===== src/rtl/multicycle_sequencer.sv =====
// Multicycle control sequencer: latches the decoder's control bits and steps them through
// fetch/decode/exec/mem/wb/branch as per-cycle datapath strobes. Optional SEQ_PERF_COUNT_EN adds perf counters.
module multicycle_sequencer #(
    parameter int MEM_TIMEOUT = 16
) (
    input  logic        clk,
    input  logic        rst,
    input  logic        start,
    input  logic        halt_req,
    input  logic        reg_read,
    input  logic        reg_write,
    input  logic        mem_read,
    input  logic        mem_write,
    input  logic        branch,
    input  logic        mem_to_reg,
    input  logic        alu_src,
    input  logic        pc_src,
    input  logic        branch_cond,
    input  logic        imem_ack,
    input  logic        dmem_ack,
    output logic        imem_req,
    output logic        ir_load,
    output logic        rf_read_en,
    output logic        alu_start,
    output logic        alu_src_sel,
    output logic        dmem_req,
    output logic        dmem_we,
    output logic        rf_write_en,
    output logic        wb_sel,
    output logic        pc_write,
    output logic        pc_sel,
    output logic        busy,
    output logic        fault,
    output logic [2:0]  state
`ifdef SEQ_PERF_COUNT_EN
    ,
    output logic [31:0] cycle_count,
    output logic [31:0] retired_count
`endif
);

    localparam int CW = $clog2(MEM_TIMEOUT + 1);
    localparam logic [CW-1:0] TMO_LAST = CW'(MEM_TIMEOUT - 1);

    typedef enum logic [2:0] {
        S_IDLE   = 3'd0,
        S_FETCH  = 3'd1,
        S_DECODE = 3'd2,
        S_EXEC   = 3'd3,
        S_MEM    = 3'd4,
        S_WB     = 3'd5,
        S_BRANCH = 3'd6,
        S_FAULT  = 3'd7
    } state_t;

    typedef struct packed {
        logic reg_read;
        logic reg_write;
        logic mem_read;
        logic mem_write;
        logic branch;
        logic mem_to_reg;
        logic alu_src;
        logic pc_src;
    } ctrl_t;

    state_t        state_q, state_d;
    ctrl_t         ctrl_q, ctrl_d, ctrl_in;
    logic [CW-1:0] tmo_q, tmo_d;
    logic          st_done_q, st_done_d;
    logic          ir_load_q, ir_load_d;
    logic          eoi;
    logic          taken;

    assign ctrl_in = {reg_read, reg_write, mem_read, mem_write,
                      branch, mem_to_reg, alu_src, pc_src};

    // Branches without a register read are unconditional.
    assign taken = ctrl_q.pc_src & (~ctrl_q.reg_read | branch_cond);

    always_comb begin
        state_d     = state_q;
        ctrl_d      = ctrl_q;
        tmo_d       = tmo_q;
        st_done_d   = 1'b0;
        ir_load_d   = 1'b0;
        eoi         = 1'b0;
        imem_req    = 1'b0;
        rf_read_en  = 1'b0;
        alu_start   = 1'b0;
        alu_src_sel = 1'b0;
        dmem_req    = 1'b0;
        dmem_we     = 1'b0;
        rf_write_en = 1'b0;
        wb_sel      = 1'b0;
        pc_write    = 1'b0;
        pc_sel      = 1'b0;

        unique case (state_q)
            S_IDLE: begin
                if (start) state_d = S_FETCH;
            end
            S_FETCH: begin
                imem_req = 1'b1;
                if (imem_ack) begin
                    ir_load_d = 1'b1;
                    state_d   = S_DECODE;
                end else if (tmo_q == TMO_LAST) begin
                    state_d = S_FAULT;
                end else begin
                    tmo_d = tmo_q + 1'b1;
                end
            end
            S_DECODE: begin
                ctrl_d = ctrl_in;
                if (mem_read && mem_write)  state_d = S_FAULT;
                else if (ctrl_in == '0)     eoi     = 1'b1;
                else                        state_d = S_EXEC;
            end
            S_EXEC: begin
                rf_read_en  = ctrl_q.reg_read;
                alu_start   = 1'b1;
                alu_src_sel = ctrl_q.alu_src;
                if (ctrl_q.mem_read || ctrl_q.mem_write)       state_d = S_MEM;
                else if (ctrl_q.branch)                        state_d = S_BRANCH;
                else if (ctrl_q.reg_write || ctrl_q.mem_to_reg) state_d = S_WB;
                else                                           eoi     = 1'b1;
            end
            S_MEM: begin
                // A completed store spends one extra MEM cycle, request dropped, to retire.
                if (st_done_q) begin
                    eoi = 1'b1;
                end else begin
                    dmem_req = 1'b1;
                    dmem_we  = ctrl_q.mem_write;
                    if (dmem_ack) begin
                        if (ctrl_q.mem_read) state_d   = S_WB;
                        else                 st_done_d = 1'b1;
                    end else if (tmo_q == TMO_LAST) begin
                        state_d = S_FAULT;
                    end else begin
                        tmo_d = tmo_q + 1'b1;
                    end
                end
            end
            S_WB: begin
                rf_write_en = 1'b1;
                wb_sel      = ctrl_q.mem_to_reg;
                eoi         = 1'b1;
            end
            S_BRANCH: begin
                pc_write = 1'b1;
                pc_sel   = taken;
                state_d  = halt_req ? S_IDLE : S_FETCH;
            end
            S_FAULT: begin
                state_d = S_FAULT;
            end
            default: begin
                state_d = S_FAULT;
            end
        endcase

        if (eoi) begin
            pc_write = 1'b1;
            pc_sel   = 1'b0;
            state_d  = halt_req ? S_IDLE : S_FETCH;
        end

        if ((state_d == S_FETCH || state_d == S_MEM) && state_d != state_q) tmo_d = '0;
    end

    always_ff @(posedge clk or posedge rst) begin
        if (rst) begin
            state_q   <= S_IDLE;
            ctrl_q    <= '0;
            tmo_q     <= '0;
            st_done_q <= 1'b0;
            ir_load_q <= 1'b0;
        end else begin
            state_q   <= state_d;
            ctrl_q    <= ctrl_d;
            tmo_q     <= tmo_d;
            st_done_q <= st_done_d;
            ir_load_q <= ir_load_d;
        end
    end

    assign ir_load = ir_load_q;
    assign busy    = (state_q != S_IDLE) && (state_q != S_FAULT);
    assign fault   = (state_q == S_FAULT);
    assign state   = state_q;

`ifdef SEQ_PERF_COUNT_EN
    logic [31:0] cycle_cnt_q, cycle_cnt_d;
    logic [31:0] retired_cnt_q, retired_cnt_d;

    always_comb begin
        cycle_cnt_d   = cycle_cnt_q + (busy ? 32'd1 : 32'd0);
        retired_cnt_d = retired_cnt_q + (pc_write ? 32'd1 : 32'd0);
    end

    always_ff @(posedge clk or posedge rst) begin
        if (rst) begin
            cycle_cnt_q   <= '0;
            retired_cnt_q <= '0;
        end else begin
            cycle_cnt_q   <= cycle_cnt_d;
            retired_cnt_q <= retired_cnt_d;
        end
    end

    assign cycle_count   = cycle_cnt_q;
    assign retired_count = retired_cnt_q;
`endif

endmodule


===== config.mk =====
export PLATFORM = ihp-sg13g2
export DESIGN_NAME = multicycle_sequencer
export DESIGN_NICKNAME = d
export VERILOG_FILES = /design/src/rtl/multicycle_sequencer.sv
export SDC_FILE = /design/constraint.sdc
export NUM_CORES = 1
export LEC_CHECK = 0
export ABC_AREA = 0
export BUFFER_PORTS_ARGS = -buffer_cell sg13g2_buf_4
export CAP_MARGIN = 20
export CORE_MARGIN = 20
export CORE_UTILIZATION = 50
export CTS_BUF_LIST = sg13g2_buf_4 sg13g2_buf_8
export CTS_CLUSTER_DIAMETER = 100
export DETAILED_ROUTE_END_ITERATION = 7
export PLACE_DENSITY = 0.79
export REMOVE_ABC_BUFFERS = 1
export SYNTH_ARGS = -nofsm -noshare
export SYNTH_HDL_FRONTEND = slang
export SYNTH_SLANG_ARGS = --single-unit

===== constraint.sdc =====
create_clock -name clk -period 1.65 [get_ports clk]
set_clock_uncertainty 0.1 [all_clocks]
set_input_delay 0.495 -clock clk [delete_from_list [all_inputs] [get_ports clk]]
set_output_delay 0.495 -clock clk [all_outputs]
set_load 0.01 [all_outputs]

===== ihp-sg13g2_excerpts/config.mk =====
# From ihp-sg13g2/config.mk (excerpt)
# The design's config.mk overrides what is set with ?=.
export DONT_USE_CELLS += \
sg13g2_lgcp_1 \
sg13g2_sighold \
sg13g2_slgcp_1 \
sg13g2_dfrbp_2
export CORE_MARGIN ?= 17.5
export PLACE_DENSITY ?= 0.65
export MIN_ROUTING_LAYER    ?= Metal2
export MAX_ROUTING_LAYER    ?= Metal5

===== ihp-sg13g2_excerpts/tech.lef =====
# From ihp-sg13g2/lef/sg13g2_tech.lef (excerpt)
LAYER Metal1
  TYPE ROUTING ;
  DIRECTION HORIZONTAL ;
  PITCH 0.42 ;
  WIDTH 0.16 ;
END Metal1
LAYER Metal2
  TYPE ROUTING ;
  DIRECTION VERTICAL ;
  PITCH 0.48 ;
  WIDTH 0.20 ;
END Metal2
LAYER Metal3
  TYPE ROUTING ;
  DIRECTION HORIZONTAL ;
  PITCH 0.42 ;
  WIDTH 0.20 ;
END Metal3
LAYER Metal4
  TYPE ROUTING ;
  DIRECTION VERTICAL ;
  PITCH 0.48 ;
  WIDTH 0.20 ;
END Metal4
LAYER Metal5
  TYPE ROUTING ;
  DIRECTION HORIZONTAL ;
  PITCH 0.42 ;
  WIDTH 0.20 ;
END Metal5
# From ihp-sg13g2/lef/sg13g2_stdcell.lef (excerpt)
SITE CoreSite
  CLASS CORE ;
  SIZE 0.48 BY 3.78 ;
END CoreSite

===== ihp-sg13g2_excerpts/setRC.tcl =====
# From ihp-sg13g2/setRC.tcl (excerpt)
# Resistance in kohm and capacitance in pF, per um of wire. Final timing uses extracted values instead.
set_layer_rc -layer Metal2 -resistance 2.53519E-03 -capacitance 1.69121E-04
set_layer_rc -layer Metal3 -resistance 1.54329E-03 -capacitance 1.82832E-04
set_layer_rc -layer Metal4 -resistance 6.31424E-04 -capacitance 1.66454E-04
set_layer_rc -layer Metal5 -resistance 6.84051E-04 -capacitance 8.57431E-05
set_wire_rc -signal -resistance 2.07259E-03 -capacitance 1.73072E-04
set_wire_rc -clock -resistance 2.48603E-03 -capacitance 1.44812E-04

===== ihp-sg13g2_excerpts/cells.lib =====
/* Parts of the Liberty data used for synthesis and timing (excerpt, values as in the source).
   Cells: for some kinds of gate, the type with the most total area after synthesis of the first
   run. It also covers part of the worst setup path after synthesis of the first run. Some of that
   path's arcs have their delay table, with only the index points near the path's slews and loads.
   The other tables are samples, cut to their first index points. Other cells, attributes and tables
   are omitted. */
/* ihp-sg13g2/lib/sg13g2_stdcell_typ_1p20V_25C.lib */
library (sg13g2_stdcell_typ_1p20V_25C) {
  delay_model : table_lookup;
  capacitive_load_unit (1,pf);
  leakage_power_unit : "1pW";
  time_unit : "1ns";
  voltage_unit : "1V";
  input_threshold_pct_fall : 50;
  input_threshold_pct_rise : 50;
  nom_temperature : 25;
  nom_voltage : 1.2;
  output_threshold_pct_fall : 50;
  output_threshold_pct_rise : 50;
  slew_lower_threshold_pct_fall : 20;
  slew_lower_threshold_pct_rise : 20;
  slew_upper_threshold_pct_fall : 80;
  slew_upper_threshold_pct_rise : 80;
  operating_conditions (sg13g2_stdcell_typ_1p20V_25C) {
    process : 1;
    temperature : 25;
    voltage : 1.2;
  }
  power_lut_template (POWER_7x7ds1) {
    variable_1 : input_transition_time;
    variable_2 : total_output_net_capacitance;
  }
  lu_table_template (TIMING_DELAY_7x7ds1) {
    variable_1 : input_net_transition;
    variable_2 : total_output_net_capacitance;
  }
  power_lut_template (passive_POWER_7x1ds1) {
    variable_1 : input_transition_time;
  }
  cell (sg13g2_and2_1) {
    area : 9.072;
    cell_leakage_power : 137.61;
    pin (X) {
      direction : "output";
      function : "(A*B)";
      max_capacitance : 0.3;
      timing () {
        related_pin : "B";
        timing_sense : positive_unate;
        timing_type : combinational;
        cell_fall (TIMING_DELAY_7x7ds1) {
          index_1 ("0.0186, 0.0966");
          index_2 ("0.001, 0.0234");
          values ( \
            "0.0614448, 0.117965", \
            "0.0973659, 0.155017" \
          );
        }
      }
    }
    pin (A) {
      direction : "input";
      capacitance : 0.00254256;
      rise_capacitance : 0.00254437;
      fall_capacitance : 0.00254074;
    }
    pin (B) {
      direction : "input";
      capacitance : 0.00253612;
      rise_capacitance : 0.0025895;
      fall_capacitance : 0.00248274;
    }
  }
  cell (sg13g2_dfrbpq_1) {
    area : 48.9888;
    cell_leakage_power : 510.516;
    pin (Q) {
      direction : "output";
      function : "IQ";
      max_capacitance : 0.3;
    }
    pin (CLK) {
      direction : "input";
      capacitance : 0.00276968;
      rise_capacitance : 0.00296935;
      fall_capacitance : 0.00253673;
      internal_power () {
        rise_power (passive_POWER_7x1ds1) {
          index_1 ("0.0186, 0.0966, 0.174");
          values ( \
            "0.0110468, 0.0106605, 0.0106869" \
          );
        }
      }
    }
    pin (D) {
      direction : "input";
      capacitance : 0.00141962;
      rise_capacitance : 0.00140953;
      fall_capacitance : 0.00142972;
    }
    pin (RESET_B) {
      direction : "input";
      capacitance : 0.00508666;
      rise_capacitance : 0.00509659;
      fall_capacitance : 0.00507838;
    }
    ff (IQ,IQN) {
      clear : "RESET_B'";
      clocked_on : "CLK";
      next_state : "D";
    }
  }
  cell (sg13g2_mux2_1) {
    area : 18.144;
    cell_leakage_power : 246.339;
    pin (X) {
      direction : "output";
      function : "(!S*A0)+(S*A1)";
      max_capacitance : 0.3;
      internal_power () {
        related_pin : "S";
        rise_power (POWER_7x7ds1) {
          index_1 ("0.0186, 0.0966");
          index_2 ("0.001, 0.0234");
          values ( \
            "0.00907677, 0.00945737", \
            "0.00898543, 0.00934673" \
          );
        }
      }
    }
    pin (A0) {
      direction : "input";
      capacitance : 0.00278055;
      rise_capacitance : 0.00282301;
      fall_capacitance : 0.00273808;
    }
    pin (A1) {
      direction : "input";
      capacitance : 0.00288461;
      rise_capacitance : 0.0029269;
      fall_capacitance : 0.00284232;
    }
    pin (S) {
      direction : "input";
      capacitance : 0.00505031;
      rise_capacitance : 0.00509659;
      fall_capacitance : 0.00500403;
    }
  }
  cell (sg13g2_nand3_1) {
    area : 9.072;
    pin (Y) {
      direction : "output";
      function : "!(A*B*C)";
      max_capacitance : 0.3;
      timing () {
        related_pin : "B";
        timing_sense : negative_unate;
        timing_type : combinational;
        cell_rise (TIMING_DELAY_7x7ds1) {
          index_1 ("0.0186, 0.0966");
          index_2 ("0.001, 0.0234");
          values ( \
            "0.0295372, 0.0930953", \
            "0.057047, 0.136423" \
          );
        }
      }
    }
    pin (A) {
      direction : "input";
      capacitance : 0.00287977;
      rise_capacitance : 0.00291574;
      fall_capacitance : 0.0028438;
    }
    pin (B) {
      direction : "input";
      capacitance : 0.00300949;
      rise_capacitance : 0.00311491;
      fall_capacitance : 0.00290407;
    }
    pin (C) {
      direction : "input";
      capacitance : 0.00297917;
      rise_capacitance : 0.00310025;
      fall_capacitance : 0.00285809;
    }
  }
  cell (sg13g2_nand4_1) {
    area : 10.8864;
    pin (Y) {
      direction : "output";
      function : "!(A*B*C*D)";
      max_capacitance : 0.3;
      timing () {
        related_pin : "D";
        timing_sense : negative_unate;
        timing_type : combinational;
        cell_fall (TIMING_DELAY_7x7ds1) {
          index_1 ("0.0966, 0.174");
          index_2 ("0.001, 0.0234, 0.039");
          values ( \
            "0.108794, 0.289985, 0.412895", \
            "0.1265, 0.313436, 0.436884" \
          );
        }
      }
    }
    pin (A) {
      direction : "input";
      capacitance : 0.00287103;
      rise_capacitance : 0.00290247;
      fall_capacitance : 0.00283958;
    }
    pin (B) {
      direction : "input";
      capacitance : 0.00301034;
      rise_capacitance : 0.00310698;
      fall_capacitance : 0.00291369;
    }
    pin (C) {
      direction : "input";
      capacitance : 0.00302907;
      rise_capacitance : 0.00313842;
      fall_capacitance : 0.00291972;
    }
    pin (D) {
      direction : "input";
      capacitance : 0.00299934;
      rise_capacitance : 0.00312127;
      fall_capacitance : 0.00287742;
    }
  }
  cell (sg13g2_nor2_2) {
    area : 10.8864;
    pin (Y) {
      direction : "output";
      function : "!(A+B)";
      max_capacitance : 0.3;
      timing () {
        related_pin : "A";
        timing_sense : negative_unate;
        timing_type : combinational;
        cell_fall (TIMING_DELAY_7x7ds1) {
          index_1 ("0.0966, 0.174, 0.3294");
          index_2 ("0.001, 0.0234");
          values ( \
            "0.0488899, 0.091966", \
            "0.0630889, 0.119788", \
            "0.0821447, 0.160538" \
          );
        }
      }
    }
    pin (A) {
      direction : "input";
      capacitance : 0.00580332;
      rise_capacitance : 0.0057576;
      fall_capacitance : 0.00584904;
    }
    pin (B) {
      direction : "input";
      capacitance : 0.00560432;
      rise_capacitance : 0.00575112;
      fall_capacitance : 0.00545751;
    }
  }
}

# Use of the excerpt's cells after synthesis of the first run
# synth_cell_usage
cell	count	total_area_um2
dfrbpq_1	18	881.8
mux2_1	10	181.4
and2_1	10	90.7
nand3_1	4	36.3
nand4_1	3	32.7
nor2_2	2	21.8
other types (23)	79	800.1
all cells	126	2044.8

# Worst setup path after synthesis of the first run, arc by arc
# Ideal clock, no wire load.
# synth_launch
kind	input to output
input_arrival_ns	0.4950
# synth_arcs
cell	pins	edges	input_transition_ns	output_load_pF	cell_delay_ns
nor4_2	A->Y	fall->rise	0.0000	0.0062	0.1365
nand4_1	D->Y	rise->fall	0.1138	0.0029	0.1282
nand3_1	B->Y	fall->rise	0.0776	0.0227	0.1235
nor2_2	A->Y	rise->fall	0.1139	0.0118	0.0743
and2_1	B->X	fall->fall	0.0478	0.0150	0.1105
and2_1	B->X	fall->fall	0.0564	0.0100	0.1018
# synth_capture
t_arrival_ns	1.1699
required_time_ns	1.0550
path_slack_ns	-0.1149

==> results of run 1 <==
[cells in the mapped netlist, types with 4 or more instances]
cell,count
nor2b_2,4
dfrbpq_1,18
a21oi_1,7
nand3_1,4
mux2_1,10
nor2_1,8
and2_1,10
nand2b_1,5
nand2_1,6
or2_1,4
o21ai_1,8
nor3_1,5
inv_1,7
[worst max-delay path: stages]
cell     delay, ns
buf_16        0.06
nor4_2        0.18
nand4_1       0.15
nand3_1       0.11
nor2_2        0.05
and2_1        0.09
and2_1        0.10
buf_8         0.08
[what timing repair did]
action	CTS	global route
gates resized for setup	6	9
setup buffers	10	2
setup endpoints to repair	4	13
pin swaps	7	14
[layout make-up]
| type | instances | area, um2 |
|---|---|---|
| clock buffers | 5 | 72.6 |
| clock inverters | 2 | 10.9 |
| fillers | 159 | 953 |
| inverters | 7 | 38.1 |
| multi-input cells | 97 | 1080 |
| flip-flops and latches | 18 | 882 |
| repair buffers | 61 | 798 |
[power by group]
part           switching, uW  internal, uW
registers               91.2           830
logic                    467           548
clock network           99.0           115
[sequential cells by signal, indices dropped and copies added, names as in the netlist]
register / cells
ir_load: 1
ctrl_q: 8
state: 3
tmo_q: 5
st_done_q: 1
[per-layer routing]
layer / share of wire / GRT usage / vias up
Metal5: 0 / 0 / -
Metal4: 0.058 / 0 / 0
Metal3: 0.40 / 0.0885 / 49
Metal1: - / - / 587
Metal2: 0.54 / 0.189 / 551
[kinds of logic after synthesis]
kind of cell | count (synthesis) | share of synthesized area
muxes | 11 | 0.0985
AOI/OAI and AO/OA | 21 | 0.105
DFF | 18 | 0.431
and+or+nand+nor | 65 | 0.317
buffers and inverters | 11 | 0.0488
[metrics by stage]
| stage | setup TNS (ns) | util | hold WS (ns) | std cells | setup WS, ns |
|---|---|---|---|---|---|
| 6_report | -1.13 | 0.751 | 0.220 | 190 | -0.260 |
| 2_1_floorplan | -0.130 | - | 0.179 | 122 | -0.116 |
| 4_1_cts | -0.866 | 0.735 | 0.224 | 194 | -0.196 |
| 3_5_place_dp | -1.34 | 0.679 | 0.212 | 177 | -0.201 |
| 3_3_place_gp | -1.16 | 0.679 | 0.207 | 177 | -0.162 |
| 5_1_grt | -1.50 | 0.751 | 0.244 | 190 | -0.304 |
[path summary, 6_finish.rpt]
check                           from  slack, ns  cells after the start   endpoint
setup / recovery            reg_read      -0.26                      8    dmem_we
setup reg to reg            state[2]      -0.01                      8   tmo_q[1]
hold / removal             ctrl_q[0]       0.22                      1  ctrl_q[0]
min in group asynchronous        rst       0.45                      2  ctrl_q[2]
hold reg to reg            ctrl_q[0]       0.22                      1  ctrl_q[0]
max in group asynchronous        rst       0.68                      3    ir_load
[layout by cell type (no fill, tap or decap)]
master    netlist  layout
buf_4           0      29
buf_1           2      29
dfrbpq_1       18      18
and2_1         10      10
mux2_1         10      10
inv_1           7       9
nor2_1          8       8
o21ai_1         8       8
a21oi_1         7       7
nand2_1         6       6
nand2b_1        5       5
nor2b_2         4       4
or2_1           4       4
nand3_1         4       4
buf_8           2       4
nor2b_1         3       3
nand4_1         3       3
nor3_1          5       3
a21o_1          3       3
buf_16          0       3
nor4_2          2       2
or3_1           2       2
nand3b_1        2       2
nor2_2          2       2
a221oi_1        2       2
nor4_1          2       2
nor3_2          0       2
nand2b_2        1       1
or4_1           1       1
mux2_2          1       1
a22oi_1         1       1
and4_1          1       1
buf_2           0       1
==> results.cfg, run 1 <==
[finish]
fin_nets = 205
drive_gt1_frac = 0.258
diodes = 0
syn2layout_area_growth_pct = 40.8
post-route-cell-area_mm2 = 0.00288

[detailed_routing]
routed_wl_mm = 4.82
dr.pass1.iters = 4
num_vias = 1187
via_per_inst = 6.25
post-route-drc-count = 0
metal2_length_mm = 2.60
wl_metal4_um = 279
wl_metal3_mm = 1.94
wl_per_cell_um = 25.4
ant_nets = 0
drt_iter0_markers = 78

[clock_tree]
path_clk_slew_ns = 0.04
clockBufferDepth = 2
cts_buffers = 5
ctsHtreeMaxLevel = 2
cts_num_sinks = 18
insertion_delay_ns = 0.19
cts_tree = built
holdBufCountCts = 0
cts-root-buf = buf_4

[logic_synthesis]
netlist_area_mm2 = 0.00204
yosysTopAreaCell = dfrbpq_1
synthCells = 126
yosysWarnings = 1
ys_ff_latch = 18
ys_seq_area_frac = 0.431
synth_area_leaders = dfrbpq_1, mux2_1, and2_1, o21ai_1, a21oi_1
avgSynthCellArea_um2 = 16.2
synth_top_area_frac = 0.431
ys_types = 29
ys.flop_type = dfrbpq_1

[placement]
portBuffers = 30
gp_congestion = 0.516
placed_cell_area_mm2 = 0.00260
dpl.hpwl_mm = 3.59

[job]
maxCapViolCount = 0

[status]
violations = setup timing
status = finished, violations left

[power]
p_total_uw = 2150
power_density_mw_per_mm2 = 747
leakage_uw = 0.0862
peakVddDrop_mv = 5.93

[die]
die_w_um = 104
n_tap_cell = 0
num_io_pins = 31
dieArea_mm2 = 0.0108
core_mm2 = 0.00383
fp-row-count = 16
start_util = 0.534
die_y_um = 104

[critical_path]
cp-start-kind = input pin
path_max_fanout = 2
end_kind = primary output
cp.arrival_ns = 1.31
path_class = input pin to primary output
crit_required_ns = 1.05

[sta]
max_freq_mhz = 524
period_share = 1.16
hold_viol = 0
fin_ws_ns = -0.260
tightest_slew_ns = 0.248
finalCriticalPeriod_ns = 1.91
drv_fanout = 0
grt_setup_unrepaired = true
slew_headroom = 0.901
report.final.slew_viol_count = 0
finalSetupViolations = 8

[grt]
groute.usage.overall = 0.0658
grt_start_max_net_pins = 9
overflow = 0
grt_pass1_vias = 1160
antenna_found_initial = 0
grt_pass1_wl_mm = 7.65

[min_path]
hold_class = flop to flop
Power figures use the tool's default switching activity.
==> run 2, diff against run 1 <==
--- a/config.mk
+++ b/config.mk
@@ -5,15 +5,17 @@
 export SDC_FILE = /design/constraint.sdc
 export NUM_CORES = 1
 export LEC_CHECK = 0
-export ABC_AREA = 0
+export ABC_AREA = 1
 export BUFFER_PORTS_ARGS = -buffer_cell sg13g2_buf_4
 export CAP_MARGIN = 20
+export CELL_PAD_IN_SITES_DETAIL_PLACEMENT = 1
+export CELL_PAD_IN_SITES_GLOBAL_PLACEMENT = 1
 export CORE_MARGIN = 20
-export CORE_UTILIZATION = 50
+export CORE_UTILIZATION = 37
 export CTS_BUF_LIST = sg13g2_buf_4 sg13g2_buf_8
 export CTS_CLUSTER_DIAMETER = 100
 export DETAILED_ROUTE_END_ITERATION = 7
-export PLACE_DENSITY = 0.79
+export PLACE_DENSITY_LB_ADDON = 0.1
 export REMOVE_ABC_BUFFERS = 1
 export SYNTH_ARGS = -nofsm -noshare
 export SYNTH_HDL_FRONTEND = slang
==> results.cfg, run 2 <==
[status]
status = finished, violations left
violations = setup timing

[sta]
max_freq_mhz = 601
report.final.slew_viol_count = 0
slew_headroom = 0.896
finalSetupViolations = 2
finalCriticalPeriod_ns = 1.66
fin_ws_ns = -0.0132
grt_setup_unrepaired = true
drv_fanout = 0
hold_viol = 0
period_share = 1.01
tightest_slew_ns = 0.260

[detailed_routing]
dr.pass1.iters = 4
wl_metal3_mm = 2.41
wl_metal4_um = 112
num_vias = 1338
highest_layer = Metal4
metal2_length_mm = 3.45
ant_nets = 0
drt_iter0_markers = 95
post-route-drc-count = 0
via_per_inst = 5.44
wl_per_cell_um = 24.3
routed_wl_mm = 5.97

[die]
die_y_um = 114
start_util = 0.405
die_w_um = 114
n_tap_cell = 0
fp-row-count = 18
dieArea_mm2 = 0.0130
num_io_pins = 31
core_mm2 = 0.00500

[logic_synthesis]
synthCells = 159
avgSynthCellArea_um2 = 12.7
synth_most_common_cell = nand2_1
synth_top_area_frac = 0.435
ys_types = 22
netlist_area_mm2 = 0.00202
ys.flop_type = dfrbpq_1
synth_area_leaders = dfrbpq_1, nand2_1, inv_1, nor2_1, a21oi_1
ys_ff_latch = 18
ys_seq_area_frac = 0.435
synth_common_cells = nand2_1, inv_1, nor2_1
yosysWarnings = 1
yosysTopAreaCell = dfrbpq_1

[critical_path]
ff2ff_setup_slack_ns = 0.03
path_common_cell = buf_1
endpoint = ctrl_q[6]
rr_worst_depth = 15
path_max_fanout = 2
path_cells = buf_8 > inv_4 > buf_1 > buf_1 > buf_1 > buf_1 > buf_1 > buf_1 > buf_1 > buf_1 > buf_1 > buf_1 > buf_1 > buf_1 > buf_1 > buf_1 > a21oi_1
critPathTopFamily = buffers and inverters
slowest_delay_ns = 0.11
cp-startpoint = reg_write
crit_required_ns = 1.60
cp_slowest_cell = a21oi_1
path_class = input pin to flop
critical_path_cell_count = 17
cp.arrival_ns = 1.61
reg2reg_from = state[1]
critical_path_buf_inv_count = 16
end_kind = flop
r2r_end = tmo_q[2]
cp-start-kind = input pin

[power]
leakage_uw = 0.112
power_density_mw_per_mm2 = 742
peakVddDrop_mv = 6.12

[placement]
dpl.hpwl_mm = 4.13
portBuffers = 30
gp_congestion = 0.489
post-place-ws_ns = -0.130

[finish]
drive_gt1_frac = 0.329
layout_commonest_cell = buf_1
syn2layout_area_growth_pct = 50.4
most-common-layout-cells = buf_1, buf_4, nand2_1, inv_1
fin_nets = 261
largest_reg_flops = 8
diodes = 0
finish.utilization = 0.610
regMostFlops = ctrl_q

[clock_tree]
path_clk_slew_ns = 0.04
cts_num_sinks = 18
cts-root-buf = buf_4
cts_tree = built
holdBufCountCts = 0
clockBufferDepth = 2
ctsHtreeMaxLevel = 2
insertion_delay_ns = 0.19
cts_buffers = 5

[job]
maxCapViolCount = 0

[grt]
antenna_found_initial = 0
grt_start_max_net_pins = 9
grt_pass1_vias = 1305
groute.usage.overall = 0.0566
grt_pass1_wl_mm = 7.93
overflow = 0

[min_path]
hold_class = flop to flop
==> run 2: cell count changes after synthesis, sizes merged, moves of 3 or more <==
| cell | change |
|---|---|
| a21o | -3 |
| nor2 | +11 |
| and2 | -8 |
| mux2 | -11 |
| nor4 | -4 |
| inv | +23 |
| buf | -3 |
| or2 | -4 |
| nand2 | +33 |
| nand2b | -5 |
| a21oi | +6 |
==> run 2: per-layer routing <==
metal	GRT usage	up-vias
Metal5	0	-
Metal4	0	0
Metal3	0.0897	22
Metal2	0.143	629
Metal1	-	687
==> run 2: cell type report <==
cell class	instances	area, um2
clock buffers	5	72.6
clock inverters	2	10.9
fillers	368	1950
inverters	30	191
multi-input cells	110	1030
flip-flops and latches	18	889
repair buffers	81	851
==> run 2: power breakdown <==
group | switching [uW] | internal [uW] | total, uW
sequential | 99.6 | 814 | 914
combinational | 619 | 505 | 1120
clock | 109 | 115 | 224
==> run 2: cells by family after synthesis <==
family	Yosys count	synth area share
DFF	18	0.435
and+or+nand+nor	85	0.349
buffers and inverters	31	0.0896
AOI/OAI and AO/OA	21	0.0968
xor gates and xnor gates	4	0.0287
==> run 2: per-stage QoR <==
| step | power (uW) | instances | setup TNS [ns] | area (um2) | hold WS [ns] |
|---|---|---|---|---|---|
| after floorplan | 1400 | 158 | 0 | 2020 | 0.178 |
| after global placement | 1810 | 214 | -0.238 | 2650 | 0.193 |
| after detailed placement | 1860 | 214 | -0.615 | 2650 | 0.198 |
| after CTS | 2110 | 224 | -0.00776 | 2780 | 0.213 |
| after global routing | 2410 | 246 | -0.668 | 3050 | 0.240 |
| final | 2260 | 246 | -0.0216 | 3050 | 0.214 |
==> run 2: worst register-to-register path, delay by kind of cell (launching register included) <==
family                 cells  stage delay [ns]
flip-flops                 1             0.22
buffers and inverters      6             0.50
AND/OR/NAND/NOR            6             0.43
AO/OA/AOI/OAI              3             0.25
==> run 2: timing repair <==
item,CTS,global route
resized for setup,8,26
setup endpoints to repair,5,9
gates cloned,0,0
setup buffers,3,23
pin swaps,4,11
==> run 2: worst min-delay path by stage <==
stage                     cells after the start  slack, ns         to       from
after floorplan                               2       0.18  ctrl_q[5]  ctrl_q[5]
after global placement                        2       0.19  ctrl_q[1]  ctrl_q[1]
after detailed placement                      2       0.20  ctrl_q[0]  ctrl_q[0]
after CTS                                     2       0.21  ctrl_q[0]  ctrl_q[0]
after global routing                          2       0.24   tmo_q[1]   tmo_q[1]
final                                         2       0.21  ctrl_q[1]  ctrl_q[1]
==> run 3, diff against run 2 <==
--- a/config.mk
+++ b/config.mk
@@ -16,7 +16,7 @@
 export CTS_CLUSTER_DIAMETER = 100
 export DETAILED_ROUTE_END_ITERATION = 7
 export PLACE_DENSITY_LB_ADDON = 0.1
-export REMOVE_ABC_BUFFERS = 1
+export RECOVER_POWER = 100
 export SYNTH_ARGS = -nofsm -noshare
 export SYNTH_HDL_FRONTEND = slang
 export SYNTH_SLANG_ARGS = --single-unit
==> results.cfg, run 3 (synthesis gave the netlist of run 2 again) <==
[finish]
largest_reg_flops = 8
most-common-layout-cells = buf_1, buf_4, nand2_2, inv_1, nor2_1
layout_commonest_cell = buf_1
drive_gt1_frac = 0.384
post-route-cell-area_mm2 = 0.00314
fill_cells = 360
fin_nets = 252
diodes = 0
final-instance-count-excl-fill = 237
syn2layout_area_growth_pct = 55.3
regMostFlops = ctrl_q

[sta]
finalCriticalPeriod_ns = 1.62
drv_fanout = 0
hold_viol = 0
max_freq_mhz = 618
holdWs_ns = 0.214
finalSetupViolations = 0
period_share = 0.980
tightest_slew_ns = 0.242
report.final.slew_viol_count = 0
grt_setup_unrepaired = true
slew_headroom = 0.903

[critical_path]
r2r_end = tmo_q[1]
ff2ff_setup_slack_ns = 0.05
cp-startpoint = reg_read
path_max_fanout = 2
path_class = input pin to primary output
cp.arrival_ns = 1.02
crit_required_ns = 1.05
reg2reg_from = state[1]
cp-start-kind = input pin
rr_worst_depth = 17
end_kind = primary output

[detailed_routing]
routed_wl_mm = 5.40
wl_metal4_um = 51
drt_iter0_markers = 78
metal2_length_mm = 3.03
dr.pass1.iters = 3
post-route-drc-count = 0
num_vias = 1221
wl_metal3_mm = 2.32
via_per_inst = 5.15
ant_nets = 0
wl_per_cell_um = 22.8

[grt]
grt_start_max_net_pins = 9
busiest_layer = Metal2
use_metal2 = 0.135
groute.usage.overall = 0.0562
grt_pass1_wl_mm = 7.84
grt_pass1_vias = 1332
grt_util_metal4 = 0.00188
overflow = 0
metal3_usage = 0.0934
antenna_found_initial = 0

[die]
die_w_um = 114
start_util = 0.405
core_mm2 = 0.00500
dieArea_mm2 = 0.0130
die_y_um = 114
num_io_pins = 31
fp-row-count = 18
n_tap_cell = 0

[power]
peakVddDrop_mv = 4.83
p_total_uw = 2270
power_density_mw_per_mm2 = 723
leakage_uw = 0.113

[placement]
dpl.hpwl_mm = 4.06
dp.cells = 216
gp_congestion = 0.495
placed_cell_area_mm2 = 0.00266
portBuffers = 30

[min_path]
worstHoldPathCells = 2
hp-start = tmo_q[2]
min_to = tmo_q[2]
hold_class = flop to flop

[clock_tree]
ctsHtreeMaxLevel = 2
cts_num_sinks = 18
cts-root-buf = buf_4
cts_tree = built
holdBufCountCts = 0
clockBufferDepth = 2
cts_buffers = 5
insertion_delay_ns = 0.18
path_clk_slew_ns = 0.04

[status]
status = completed

[job]
maxCapViolCount = 0

[logic_synthesis]
synthesis.nets = 174
[run 3: cell types whose count changed in the layout (fill, tap and decap cells not counted), sizes merged]
cell         previous run  this run
buf                    86        76
dlygate4sd2             0         1
[run 3: power by group]
group / switching [uW] / internal (uW)
clock network: 103 / 115
logic: 616 / 519
registers: 104 / 817
[run 3: layout make-up]
cell class / count / area (um2) / share of cell area
sequential: 18 / 891 / 0.283
inverter: 30 / 227 / 0.0721
clock inverter: 2 / 10.9 / 0.00346
clock buffer: 5 / 72.6 / 0.0231
timing repair buffer: 72 / 869 / 0.276
multi-input combinational: 110 / 1070 / 0.342
[run 3: repair_timing]
| action | in CTS | in global routing |
|---|---|---|
| pin swaps | 2 | 13 |
| setup buffers | 2 | 12 |
| endpoints found under the hold margin | 0 | 0 |
| endpoints found under the setup margin | 1 | 9 |
| gates cloned | 0 | 0 |
| resized for setup | 10 | 50 |
[run 3: worst max path at each step]
stage                to  slack, ns  depth (start not counted)
2_1_floorplan  tmo_q[0]        0.1                         15
3_3_place_gp   pc_write      -0.05                          8
3_5_place_dp   tmo_q[1]      -0.13                         17
4_1_cts        pc_write      0.005                          8
5_1_grt        tmo_q[0]      -0.08                         16
6_report       pc_write       0.03                          7
[run 3: critical path: stages]
cell and delay [ns]:
buf_16 0.06, nand2b_1 0.09, nor2_2 0.07, nand3_1 0.09, nor2b_2 0.11, nand2_2 0.04
buf_8 0.08
[run 3: per-layer routing]
layer | vias up | share of wire
Metal5 | - | 0
Metal4 | 0 | 0.0094
Metal3 | 8 | 0.43
Metal2 | 548 | 0.56
Metal1 | 665 | -
[run 3: through the flow]
step | util | TNS, ns | worst slack (ns)
floorplan | - | 0 | 0.0994
global placement | 0.533 | -0.203 | -0.0470
detailed placement | 0.533 | -0.691 | -0.135
CTS | 0.559 | 0 | 0.00528
global route | 0.629 | -0.419 | -0.0802
finish | 0.629 | 0 | 0.0330
